==> src/rtl/rv32_mem_arbiter.sv <==
`default_nettype none
// ============================================================================
// Module  : rv32_mem_arbiter
// Brief   : Merges the rv32 instruction and data ports onto one single-port
//           memory bus, one outstanding access at a time, data port priority.
//           Optional starvation guard: define RV32_ARB_STARVE_GUARD_EN.
// Revision: 1.0 - initial release
// ============================================================================
module rv32_mem_arbiter #(
    parameter int STARVE_LIMIT = 4
) (
    input  logic        clk,
    input  logic        reset,

    input  logic        instr_request_valid,
    input  logic [31:0] instr_request_addr,
    input  logic        instr_request_write,
    input  logic [3:0]  instr_request_wstrb,
    input  logic [31:0] instr_request_wdata,
    output logic        instr_response_valid,
    output logic [31:0] instr_response_rdata,

    input  logic        data_request_valid,
    input  logic [31:0] data_request_addr,
    input  logic        data_request_write,
    input  logic [3:0]  data_request_wstrb,
    input  logic [31:0] data_request_wdata,
    output logic        data_response_valid,
    output logic [31:0] data_response_rdata,

    output logic        mem_req,
    output logic [31:0] mem_addr,
    output logic        mem_write,
    output logic [3:0]  mem_wstrb,
    output logic [31:0] mem_wdata,
    input  logic        mem_gnt,
    input  logic        mem_rvalid,
    input  logic [31:0] mem_rdata
);

    typedef enum logic [1:0] {
        IDLE   = 2'd0,
        WAIT_I = 2'd1,
        WAIT_D = 2'd2
    } state_t;

    state_t r_state;
    state_t w_state_next;

    logic w_idle;
    logic w_force_instr;
    logic w_pick_data;
    logic w_pick_instr;

    // Outputs are combinational, so reset is folded in to hold them at zero
    // for the whole time reset is asserted, not just after the next edge.
    assign w_idle       = (r_state == IDLE) && !reset;
    assign w_pick_data  = w_idle && data_request_valid && !w_force_instr;
    assign w_pick_instr = w_idle && instr_request_valid && !w_pick_data;

`ifdef RV32_ARB_STARVE_GUARD_EN
    localparam int               CNT_W   = $clog2(STARVE_LIMIT + 1);
    localparam logic [CNT_W-1:0] C_LIMIT = CNT_W'(STARVE_LIMIT);

    logic [CNT_W-1:0] r_starve_cnt;

    assign w_force_instr = instr_request_valid && (r_starve_cnt >= C_LIMIT);

    always_ff @(posedge clk or posedge reset) begin
        if (reset) begin
            r_starve_cnt <= '0;
        end else if (r_state == IDLE) begin
            if (w_pick_instr && mem_gnt) begin
                r_starve_cnt <= '0;
            end else if (w_pick_data && instr_request_valid && (r_starve_cnt != C_LIMIT)) begin
                r_starve_cnt <= r_starve_cnt + 1'b1;
            end
        end
    end
`else
    logic w_unused_cfg;

    assign w_force_instr = 1'b0;
    assign w_unused_cfg  = (STARVE_LIMIT > 0);
`endif

    always_ff @(posedge clk or posedge reset) begin
        if (reset) begin
            r_state <= IDLE;
        end else begin
            r_state <= w_state_next;
        end
    end

    always_comb begin
        w_state_next = r_state;
        case (r_state)
            IDLE: begin
                // A grant in IDLE wins over any stray rvalid arriving alongside it.
                if (w_pick_data && mem_gnt) begin
                    w_state_next = WAIT_D;
                end else if (w_pick_instr && mem_gnt) begin
                    w_state_next = WAIT_I;
                end
            end
            WAIT_I: begin
                if (mem_rvalid) begin
                    w_state_next = IDLE;
                end
            end
            WAIT_D: begin
                if (mem_rvalid) begin
                    w_state_next = IDLE;
                end
            end
            default: begin
                w_state_next = IDLE;
            end
        endcase
    end

    always_comb begin
        mem_req   = 1'b0;
        mem_addr  = 32'h0;
        mem_write = 1'b0;
        mem_wstrb = 4'h0;
        mem_wdata = 32'h0;
        if (w_pick_data) begin
            mem_req   = 1'b1;
            mem_addr  = data_request_addr;
            mem_write = data_request_write;
            mem_wstrb = data_request_wstrb;
            mem_wdata = data_request_wdata;
        end else if (w_pick_instr) begin
            mem_req   = 1'b1;
            mem_addr  = instr_request_addr;
            mem_write = instr_request_write;
            mem_wstrb = instr_request_wstrb;
            mem_wdata = instr_request_wdata;
        end
    end

    always_comb begin
        instr_response_valid = 1'b0;
        instr_response_rdata = 32'h0;
        data_response_valid  = 1'b0;
        data_response_rdata  = 32'h0;
        if (!reset && mem_rvalid) begin
            if (r_state == WAIT_I) begin
                instr_response_valid = 1'b1;
                instr_response_rdata = mem_rdata;
            end else if (r_state == WAIT_D) begin
                data_response_valid = 1'b1;
                data_response_rdata = mem_rdata;
            end
        end
    end

endmodule
`default_nettype wire
==> config.mk <==
export PLATFORM = ihp-sg13g2
export DESIGN_NAME = rv32_mem_arbiter
export DESIGN_NICKNAME = d
export VERILOG_FILES = /design/src/rtl/rv32_mem_arbiter.sv
export SDC_FILE = /design/constraint.sdc
export NUM_CORES = 1
export LEC_CHECK = 0
export BUFFER_PORTS_ARGS = -buffer_cell sg13g2_buf_2
export CORE_ASPECT_RATIO = 1.2
export CORE_MARGIN = 17
export CORE_UTILIZATION = 31
export CTS_CLUSTER_SIZE = 4
export DETAILED_ROUTE_END_ITERATION = 10
export PLACE_DENSITY = 0.89
export SYNTH_ARGS = -nofsm -noshare
export SYNTH_HDL_FRONTEND = slang
export SYNTH_SLANG_ARGS = --single-unit
==> constraint.sdc <==
create_clock -name clk -period 1.37 [get_ports clk]
set_input_delay 0.274 -clock clk [delete_from_list [all_inputs] [get_ports clk]]
set_output_delay 0.274 -clock clk [all_outputs]
set_load 0.005 [all_outputs]
==> flow_summary.json, run 1 <==
{
  "status": "finished with violations",
  "violations": "negative setup slack",
  "root_buffer": "buf_4",
  "finalHoldViolations": 0,
  "cp_slowest_cell": "dfrbpq_2",
  "grt_pass1_wl_mm": 23.39,
  "critPathMaxStageDelay_ns": 0.21,
  "initial_core_util": 0.3196,
  "period_needed_ns": 1.425,
  "synth_common_cells": "inv_1, o21ai_1, nand3_1",
  "startpoint_type": "flip-flop",
  "crit_buf_inv": 5,
  "synth_area_per_cell_um2": 8.857,
  "routedWlPerCell_um": 26.49,
  "tritoncts": "built",
  "clkLatencyLatePin_ns": 0.15,
  "core_mm2": 0.008867,
  "num_vias": 3422,
  "yosys_most_used_dff": "dfrbpq_1",
  "fin_cells": 673,
  "period_share": 1.040,
  "largest_reg_flops": 2,
  "grt_max_degree": 9,
  "fin_skew_ns": 0.0004732,
  "cp_max_fo": 6,
  "slew_violations": 0,
  "syn-num-nets": 496,
  "die_h_um": 138.7,
  "r2r_slack_ns": 0.47,
  "antenna_cells": 0,
  "first_global_vias": 3151,
  "wirelength_mm": 17.83,
  "drive_above_1_share": 0.5498,
  "required_ns": 1.10,
  "dieArea_mm2": 0.01683,
  "ff2ff_path_depth": 6,
  "cts_buffers": 3,
  "worstHoldPathCells": 3,
  "reg.largest.list": "r_state (2)",
  "crit_arrival_ns": 1.15,
  "drv_fanout": 0,
  "setup_violations": 16,
  "syn_area_mm2": 0.002834,
  "ys_warn_count": 1,
  "regMostFlops": "r_state",
  "antenna_found_initial": 0,
  "gp_congestion": 0.6569,
  "rsz0062_at_grt": "yes",
  "clk_path_buf_depth": 2,
  "ys_seq_area_frac": 0.03457,
  "crit_family": "buffers and inverters",
  "tap-cell-count": 0,
  "powerDensity_mw_per_mm2": 136.0,
  "vias_per_cell": 5.085,
  "totalNegativeSetupSlack_ns": -0.2120,
  "synth_top_area_frac": 0.2273,
  "endpoint_kind": "output port",
  "ys_top_cells_by_area": "o21ai_1, nand3_1, and2_1",
  "drt_iter0_drc": 321,
  "die_width_um": 121.3,
  "path_cells": "buf_8 > inv_4 > nor4_2 > buf_4 > buf_8 > and2_1 > buf_2",
  "utilization": 0.7403,
  "clkTransAtPathRegs_ns": 0.02,
  "maxSlewHeadroom": 0.9201,
  "yosysTopAreaCell": "o21ai_1",
  "hold_end": "r_state[1]$_DFFE_PP0P_",
  "timing.hold.worst.class": "in -> reg",
  "syn-instance-count": 320,
  "synth_seq_cells": 2,
  "cap_violations": 0,
  "port_buffers": 311,
  "dp.cells": 652,
  "p_leak_nw": 220.6,
  "nets": 851,
  "irDropWorstVdd_uv": 1324,
  "timing.final.ws_setup_ns": -0.05463,
  "fmax_ghz": 0.7019,
  "firstDrtPassIters": 5,
  "ys_types": 16,
  "htree_levels": 1,
  "place_hpwl_mm": 15.05,
  "rows": 27,
  "ant_nets": 0,
  "r2r_end": "r_state[1]$_DFFE_PP0P_",
  "crit_top_cell": "buf_8",
  "critPathKind": "reg -> out",
  "rr_startpoint": "r_state[1]$_DFFE_PP0P_",
  "drc_errors": 0,
  "cts_sinks": 2,
  "hp-start": "mem_gnt",
  "grt.overflow.total": 0,
  "io_pins": 312,
  "grt_usage": 0.1246,
  "power_w": 0.0008927,
  "tightest_slew_ns": 0.2003,
  "syn2layout_area_growth_pct": 131.6
}
==> cell families (layout without fill, tap and decap cells) <==
group                  count (synthesis)  after routing  share of synthesized area
AND/OR/NAND/NOR                      144            144                     0.4731
buffers and inverters                103            456                     0.2650
AO/OA/AOI/OAI                         71             71                     0.2273
flip-flops                             2              2                    0.03457
==> worst max-delay path by stage <==
stage,start,to,cells past startpoint
final,r_state[1]$_DFFE_PP0P_,data_response_rdata[7],7
after detailed placement,reset,mem_wdata[19],7
after CTS,r_state[1]$_DFFE_PP0P_,instr_response_rdata[22],6
after global placement,reset,mem_wdata[11],7
after global routing,r_state[1]$_DFFE_PP0P_,data_response_rdata[7],7
after floorplan,mem_rvalid,data_response_rdata[22],4
==> metal layers <==
layer / routed length, µm / GRT usage
Metal5: 11 / 0
Metal4: 762 / 0.001347
Metal3: 7871 / 0.1929
Metal2: 9180 / 0.3155
==> power breakdown <==
part | switching, W | internal, W
registers | 0.00000311 | 0.0000853
logic | 0.000286 | 0.000410
clock network | 0.0000285 | 0.0000793
total | 0.000317 | 0.000575
==> cell type report <==
| class | instances | area, µm² |
|---|---|---|
| Clock buffer | 3 | 43.55 |
| Fill cell | 418 | 2302 |
| Inverter | 73 | 415.5 |
| Multi-Input combinational cell | 215 | 1996 |
| Sequential cell | 2 | 99.79 |
| Timing Repair Buffer | 380 | 4010 |
==> worst register-to-register path: stages (launching register included) <==
cell      delay [ns]
dfrbpq_2        0.20
nor3_2          0.15
buf_8           0.13
buf_8           0.07
buf_8           0.06
nand2_1         0.06
o21ai_1         0.09
==> timing repair <==
item                                    4_1_cts  5_1_grt
gates resized for setup                      14       72
pin swaps                                     4       47
hold buffers                                  0        0
cloned                                        0        0
setup buffers                                 9       11
endpoints found under the setup margin      105      121
==> per-stage QoR <==
step	hold slack, ns	area, µm²	worst slack (ns)
floorplan	0.3373	2834	0.2606
detailed placement	0.3365	5750	-0.05975
global route	0.3278	6565	-0.1101
finish	0.3088	6565	-0.05463
global placement	0.3295	5750	-0.01309
CTS	0.3044	5899	-0.005728
==> placed cells by master (no fill, tap or decap) <==
master / Yosys / layout
inv_8: 1 / 1
o21ai_1: 71 / 71
nand2b_2: 0 / 2
and2_1: 64 / 64
dfrbpq_2: 0 / 1
nand3_1: 69 / 69
dfrbpq_1: 2 / 1
buf_1: 13 / 22
inv_1: 71 / 71
nor4_2: 1 / 1
buf_2: 11 / 326
nand2_1: 2 / 2
nand3b_1: 1 / 1
buf_8: 6 / 20
inv_4: 1 / 1
buf_4: 0 / 7
nand2b_1: 4 / 2
buf_16: 0 / 8
or4_2: 1 / 1
nor3_2: 2 / 2
Note: power is estimated with default switching activity, not from simulation.
==> run 2, diff against run 1 <==
==> constraint.sdc (replaced) <==
create_clock -name clk -period 1.37 [get_ports clk]
set_input_delay 0.137 -clock clk [delete_from_list [all_inputs] [get_ports clk]]
set_output_delay 0.137 -clock clk [all_outputs]
set_load 0.005 [all_outputs]
==> run 2 against run 1 <==
  * The run now ends clean
  * Non-clock buffer count shrank 7
  * Utilization decreased by 6.6 points
  * Worst hold slack lost 0.12 ns
  * Critical endpoint is now mem_addr[29]
==> flow_summary.json, run 2 (synthesized netlist as in run 1, its figures left out) <==
{
  "timing.hold.worst.class": "in -> reg",
  "status": "finished clean",
  "powerDensity_mw_per_mm2": 127.1,
  "ant_nets": 0,
  "routedWlPerCell_um": 24.95,
  "grt_usage": 0.1219,
  "hold_buffers": 0,
  "maxSlewHeadroom": 0.9322,
  "wirelength_metal2_mm": 8.509,
  "place_hpwl_mm": 14.86,
  "critPathKind": "reg -> out",
  "path_cells": "nor3_2 > nand2b_1 > buf_8 > buf_16 > buf_16 > buf_1 > o21ai_1 > buf_2",
  "antenna_cells": 0,
  "nFillCells": 483,
  "tap-cell-count": 0,
  "port_buffers": 311,
  "grt.overflow.total": 0,
  "die_h_um": 138.7,
  "top_layer": "Metal4",
  "dr_wl_metal3_mm": 7.568,
  "layout_commonest_cell": "buf_2",
  "mostFrequentLayoutCells": "buf_2, o21ai_1, inv_1",
  "cap_violations": 0,
  "drv_fanout": 0,
  "cts_buffers": 3,
  "grt_max_degree": 9,
  "initial_core_util": 0.3196,
  "regMostFlops": "r_state",
  "cts_sinks": 2,
  "cp_max_fo": 7,
  "nets": 844,
  "setup_violations": 0,
  "p_leak_nw": 235.0,
  "rows": 27,
  "htree_levels": 1,
  "period_share": 0.9820,
  "fmax_ghz": 0.7433,
  "finalHoldViolations": 0,
  "irDropWorstVdd_uv": 915.7,
  "drive_above_1_share": 0.5075,
  "power_w": 0.0007598,
  "hold_ws_ns": 0.1878,
  "drt_iter0_drc": 233,
  "antenna_found_initial": 0,
  "required_ns": 1.23,
  "crit_top_cell": "buf_16",
  "dp.cells": 653,
  "dieArea_mm2": 0.01683,
  "fin_skew_ns": 0.0001983,
  "rsz0062_at_grt": "yes",
  "io_pins": 312,
  "firstDrtPassIters": 4,
  "die_width_um": 121.3,
  "startpoint_type": "flip-flop",
  "largest_reg_flops": 2,
  "syn2layout_area_growth_pct": 111.0,
  "tightest_slew_ns": 0.1701,
  "hp-start": "mem_gnt",
  "design_area_mm2": 0.005980,
  "clkLatencyLatePin_ns": 0.15,
  "wirelength_mm": 16.62,
  "grt_pass1_wl_mm": 22.83,
  "crit_arrival_ns": 1.21,
  "crit_family": "buffers and inverters",
  "clkTransAtPathRegs_ns": 0.02,
  "wl_metal4_um": 540,
  "reg.largest.list": "r_state (2)",
  "root_buffer": "buf_4",
  "crit_path_start": "r_state[1]$_DFFE_PP0P_",
  "first_global_vias": 3038,
  "slew_violations": 0,
  "drc_errors": 0,
  "critPathMaxStageDelay_ns": 0.21,
  "clk_path_buf_depth": 2,
  "fin_cells": 666,
  "core_mm2": 0.008867,
  "tritoncts": "built",
  "rr_startpoint": "r_state[1]$_DFFE_PP0P_",
  "cp_slowest_cell": "dfrbpq_2",
  "gp_congestion": 0.6762,
  "period_needed_ns": 1.345,
  "crit_buf_inv": 5,
  "dpl_cell_area_mm2": 0.005712,
  "num_vias": 3217,
  "endpoint_kind": "output port",
  "vias_per_cell": 4.830
}
[run 2: cell count changes in the layout (fill, tap and decap cells not counted), sizes merged]
cell	previous run	this run
buf	383	376
[run 2: layout make-up]
| type | count | area, µm² | area share |
|---|---|---|---|
| repair buffers | 373 | 3435 | 0.5743 |
| multi-input cells | 215 | 1985 | 0.3319 |
| flip-flops and latches | 2 | 101.6 | 0.01699 |
| clock buffers | 3 | 43.55 | 0.007282 |
| inverters | 73 | 415.5 | 0.06948 |
[run 2: worst min-delay path, delay by kind of cell]
| kind | cells | cell delay (ns) |
|---|---|---|
| buf+inv | 2 | 0.10 |
| compound gates | 1 | 0.06 |
[run 2: power breakdown]
group,internal [W],switching [W]
registers,0.0000858,0.00000492
clock network,0.0000791,0.0000204
logic,0.000311,0.000258
[run 2: worst paths after layout]
| path | depth (start not counted) | slack [ns] | end |
|---|---|---|---|
| min | 3 | 0.19 | r_state[1]$_DFFE_PP0P_ |
| max | 8 | 0.02 | mem_addr[29] |
| max in group asynchronous | 2 | 1.09 | r_state[1]$_DFFE_PP0P_ |
| min in group asynchronous | 2 | 0.26 | r_state[0]$_DFFE_PP0P_ |
| max reg2reg | 4 | 0.49 | r_state[1]$_DFFE_PP0P_ |
| min reg2reg | 2 | 0.36 | r_state[1]$_DFFE_PP0P_ |
[run 2: layer usage]
metal | global-route usage | vias to the layer above
Metal2 | 0.3074 | 1407
Metal3 | 0.1900 | 107
Metal4 | 0.001078 | 0
Metal1 | - | 1703
Metal5 | 0 | -
[run 2: what timing repair did]
item	4_1_cts	5_1_grt
resized for setup	6	18
pin swaps	1	4
setup endpoints to repair	34	52
hold endpoints to repair	0	0
setup buffers	1	12
[run 2: stage by stage]
| step | TNS (ns) | worst slack, ns | util |
|---|---|---|---|
| finish | 0 | 0.02460 | 0.6744 |
| global route | -1.025 | -0.05464 | 0.6744 |
| CTS | 0 | 0.01179 | 0.6515 |
| detailed placement | 0 | 0.06434 | 0.6442 |
| global placement | 0 | 0.1791 | 0.6433 |
| floorplan | 0 | 0.4123 | - |
==> run 3, diff against run 2 <==
==> config.mk (replaced) <==
export PLATFORM = ihp-sg13g2
export DESIGN_NAME = rv32_mem_arbiter
export DESIGN_NICKNAME = d
export VERILOG_FILES = /design/src/rtl/rv32_mem_arbiter.sv
export SDC_FILE = /design/constraint.sdc
export NUM_CORES = 1
export LEC_CHECK = 0
export CORE_ASPECT_RATIO = 1.2
export CORE_MARGIN = 17
export CORE_UTILIZATION = 50
export CTS_CLUSTER_SIZE = 4
export DETAILED_ROUTE_END_ITERATION = 10
export DONT_BUFFER_PORTS = 1
export PLACE_DENSITY = 0.69
export SYNTH_ARGS = -nofsm -noshare
export SYNTH_HDL_FRONTEND = slang
export SYNTH_SLANG_ARGS = --single-unit
==> run 3 against run 2 <==
  * Critical path depth shrank 1
  * Clock skew is essentially flat
  * Via count shrank 32%
  * Worst setup slack gained 0.075 ns
  * Critical endpoint is now mem_wstrb[2]
  * Sequential share of layout area grew 1.8 points
==> flow_summary.json, run 3 (synthesized netlist as in run 1, its figures left out) <==
{
  "antenna_found_initial": 0,
  "num_vias": 2200,
  "nets": 512,
  "clkLatencyLatePin_ns": 0.15,
  "r2r_slack_ns": 0.55,
  "setup_violations": 0,
  "hold_buffers": 0,
  "fin_cells": 334,
  "cts_buffers": 3,
  "ant_nets": 0,
  "largest_reg_flops": 2,
  "port_buffers": 0,
  "finalHoldViolations": 0,
  "hp-start": "mem_rvalid",
  "cp_max_fo": 8,
  "path_cells": "nor3_2 > nand2b_2 > buf_8 > buf_2 > buf_2 > buf_1 > o21ai_1",
  "antenna_cells": 0,
  "multiInputGateArea_mm2": 0.001990,
  "mostFrequentLayoutCells": "o21ai_1, inv_1, nand3_1",
  "cap_violations": 0,
  "tritoncts": "built",
  "slew_violations": 0,
  "grtUsagemetal2": 0.3452,
  "reg.largest.list": "r_state (2)",
  "endpoint_kind": "output port",
  "startpoint_type": "flip-flop",
  "grt_pass1_wl_mm": 17.18,
  "cts_sinks": 2,
  "vias_per_cell": 6.587,
  "maxSlewHeadroom": 0.9147,
  "core_mm2": 0.005411,
  "clkTransAtPathRegs_ns": 0.02,
  "drv_fanout": 0,
  "grt_usage": 0.1320,
  "metal3_usage": 0.2010,
  "wirelength_mm": 12.32,
  "grt_max_degree": 72,
  "worstHoldPathCells": 1,
  "critPathMaxStageDelay_ns": 0.20,
  "dp.cells": 331,
  "initial_core_util": 0.5238,
  "regMostFlops": "r_state",
  "htree_levels": 1,
  "seq_area_um2": 101.6,
  "post-place-ws_ns": 0.1813,
  "firstDrtPassIters": 4,
  "hold_end": "r_state[0]$_DFFE_PP0P_",
  "drt_iter0_drc": 127,
  "powerDensity_mw_per_mm2": 151.1,
  "totalNegativeSetupSlack_ns": 0,
  "critPathKind": "reg -> out",
  "ff2ff_path_depth": 4,
  "tap-cell-count": 0,
  "die_width_um": 102.7,
  "drive_above_1_share": 0.08683,
  "fin_skew_ns": 0.0003444,
  "gp_congestion": 0.7262,
  "rr_startpoint": "r_state[0]$_DFFE_PP0P_",
  "timing.hold.worst.class": "in -> reg",
  "grt_most_used_layer": "Metal2",
  "irDropWorstVdd_uv": 1059,
  "nFillCells": 337,
  "io_pins": 312,
  "routedWlPerCell_um": 36.88,
  "utilization": 0.5406,
  "clk_path_buf_depth": 2,
  "required_ns": 1.23,
  "rsz0062_at_grt": "no",
  "drc_errors": 0,
  "cp_slowest_cell": "dfrbpq_2",
  "r2r_end": "r_state[1]$_DFFE_PP0P_",
  "fmax_ghz": 0.7869,
  "tightest_slew_ns": 0.2140,
  "grt_use_metal4": 0.0008104,
  "rows": 21,
  "power_w": 0.0004419,
  "place_hpwl_mm": 11.23,
  "syn2layout_area_growth_pct": 3.201,
  "period_needed_ns": 1.271,
  "crit_arrival_ns": 1.13,
  "status": "finished clean",
  "period_share": 0.9276,
  "crit_top_cell": "buf_2",
  "first_global_vias": 1970,
  "root_buffer": "buf_4",
  "die_h_um": 116.5,
  "timing.final.ws_setup_ns": 0.09922,
  "grt.overflow.total": 0,
  "p_leak_nw": 167.6,
  "dieArea_mm2": 0.01196
}
## run 3: changes by cell type in the layout (fill, tap and decap cells not counted), sizes merged
cell	change
buf	-332
## run 3: critical path, delay by kind of cell, from the launching register on
| kind | cells | cell delay [ns] |
|---|---|---|
| buf+inv | 4 | 0.37 |
| flops | 1 | 0.20 |
| compound gates | 1 | 0.16 |
| simple gates | 2 | 0.24 |
## run 3: per-layer routing
metal | share of wire | wire length, µm | up-vias
Metal1 | - | - | 1039
Metal2 | 0.51 | 6249 | 1061
Metal3 | 0.46 | 5626 | 98
Metal4 | 0.035 | 436 | 2
Metal5 | 0.00049 | 6 | -
## run 3: how the worst max path moves through the flow
stage / from / endpoint / slack (ns) / depth (start not counted)
6_report: r_state[0]$_DFFE_PP0P_ / mem_wstrb[2] / 0.1 / 7
5_1_grt: r_state[0]$_DFFE_PP0P_ / mem_addr[20] / 0.005 / 6
4_1_cts: r_state[1]$_DFFE_PP0P_ / mem_wstrb[2] / 0.009 / 7
3_5_place_dp: r_state[1]$_DFFE_PP0P_ / mem_wstrb[2] / 0.18 / 7
3_3_place_gp: r_state[1]$_DFFE_PP0P_ / mem_addr[24] / 0.26 / 6
2_1_floorplan: r_state[1]$_DFFE_PP0P_ / data_response_rdata[22] / 0.41 / 4
## run 3: repair_timing
item | CTS | global route
endpoints found under the setup margin | 0 | 58
setup buffers | 0 | 0
gates resized for setup | 0 | 12
## run 3: power by group
group / internal (W) / switching, W
sequential: 0.0000858 / 0.00000420
combinational: 0.0000913 / 0.000158
clock: 0.0000792 / 0.0000236
## run 3: per-stage QoR
| stage | area (µm²) | hold slack [ns] |
|---|---|---|
| 2_1_floorplan | 2834 | 0.2181 |
| 3_3_place_gp | 2834 | 0.2381 |
| 3_5_place_dp | 2841 | 0.2348 |
| 4_1_cts | 2885 | 0.07788 |
| 5_1_grt | 2925 | 0.07245 |
| 6_report | 2925 | 0.07889 |
## run 3: cell type report
class	count	area share
Timing Repair Buffer	41	0.1278
Multi-Input combinational cell	215	0.6805
Clock buffer	3	0.01489
Inverter	73	0.1421
Sequential cell	2	0.03474
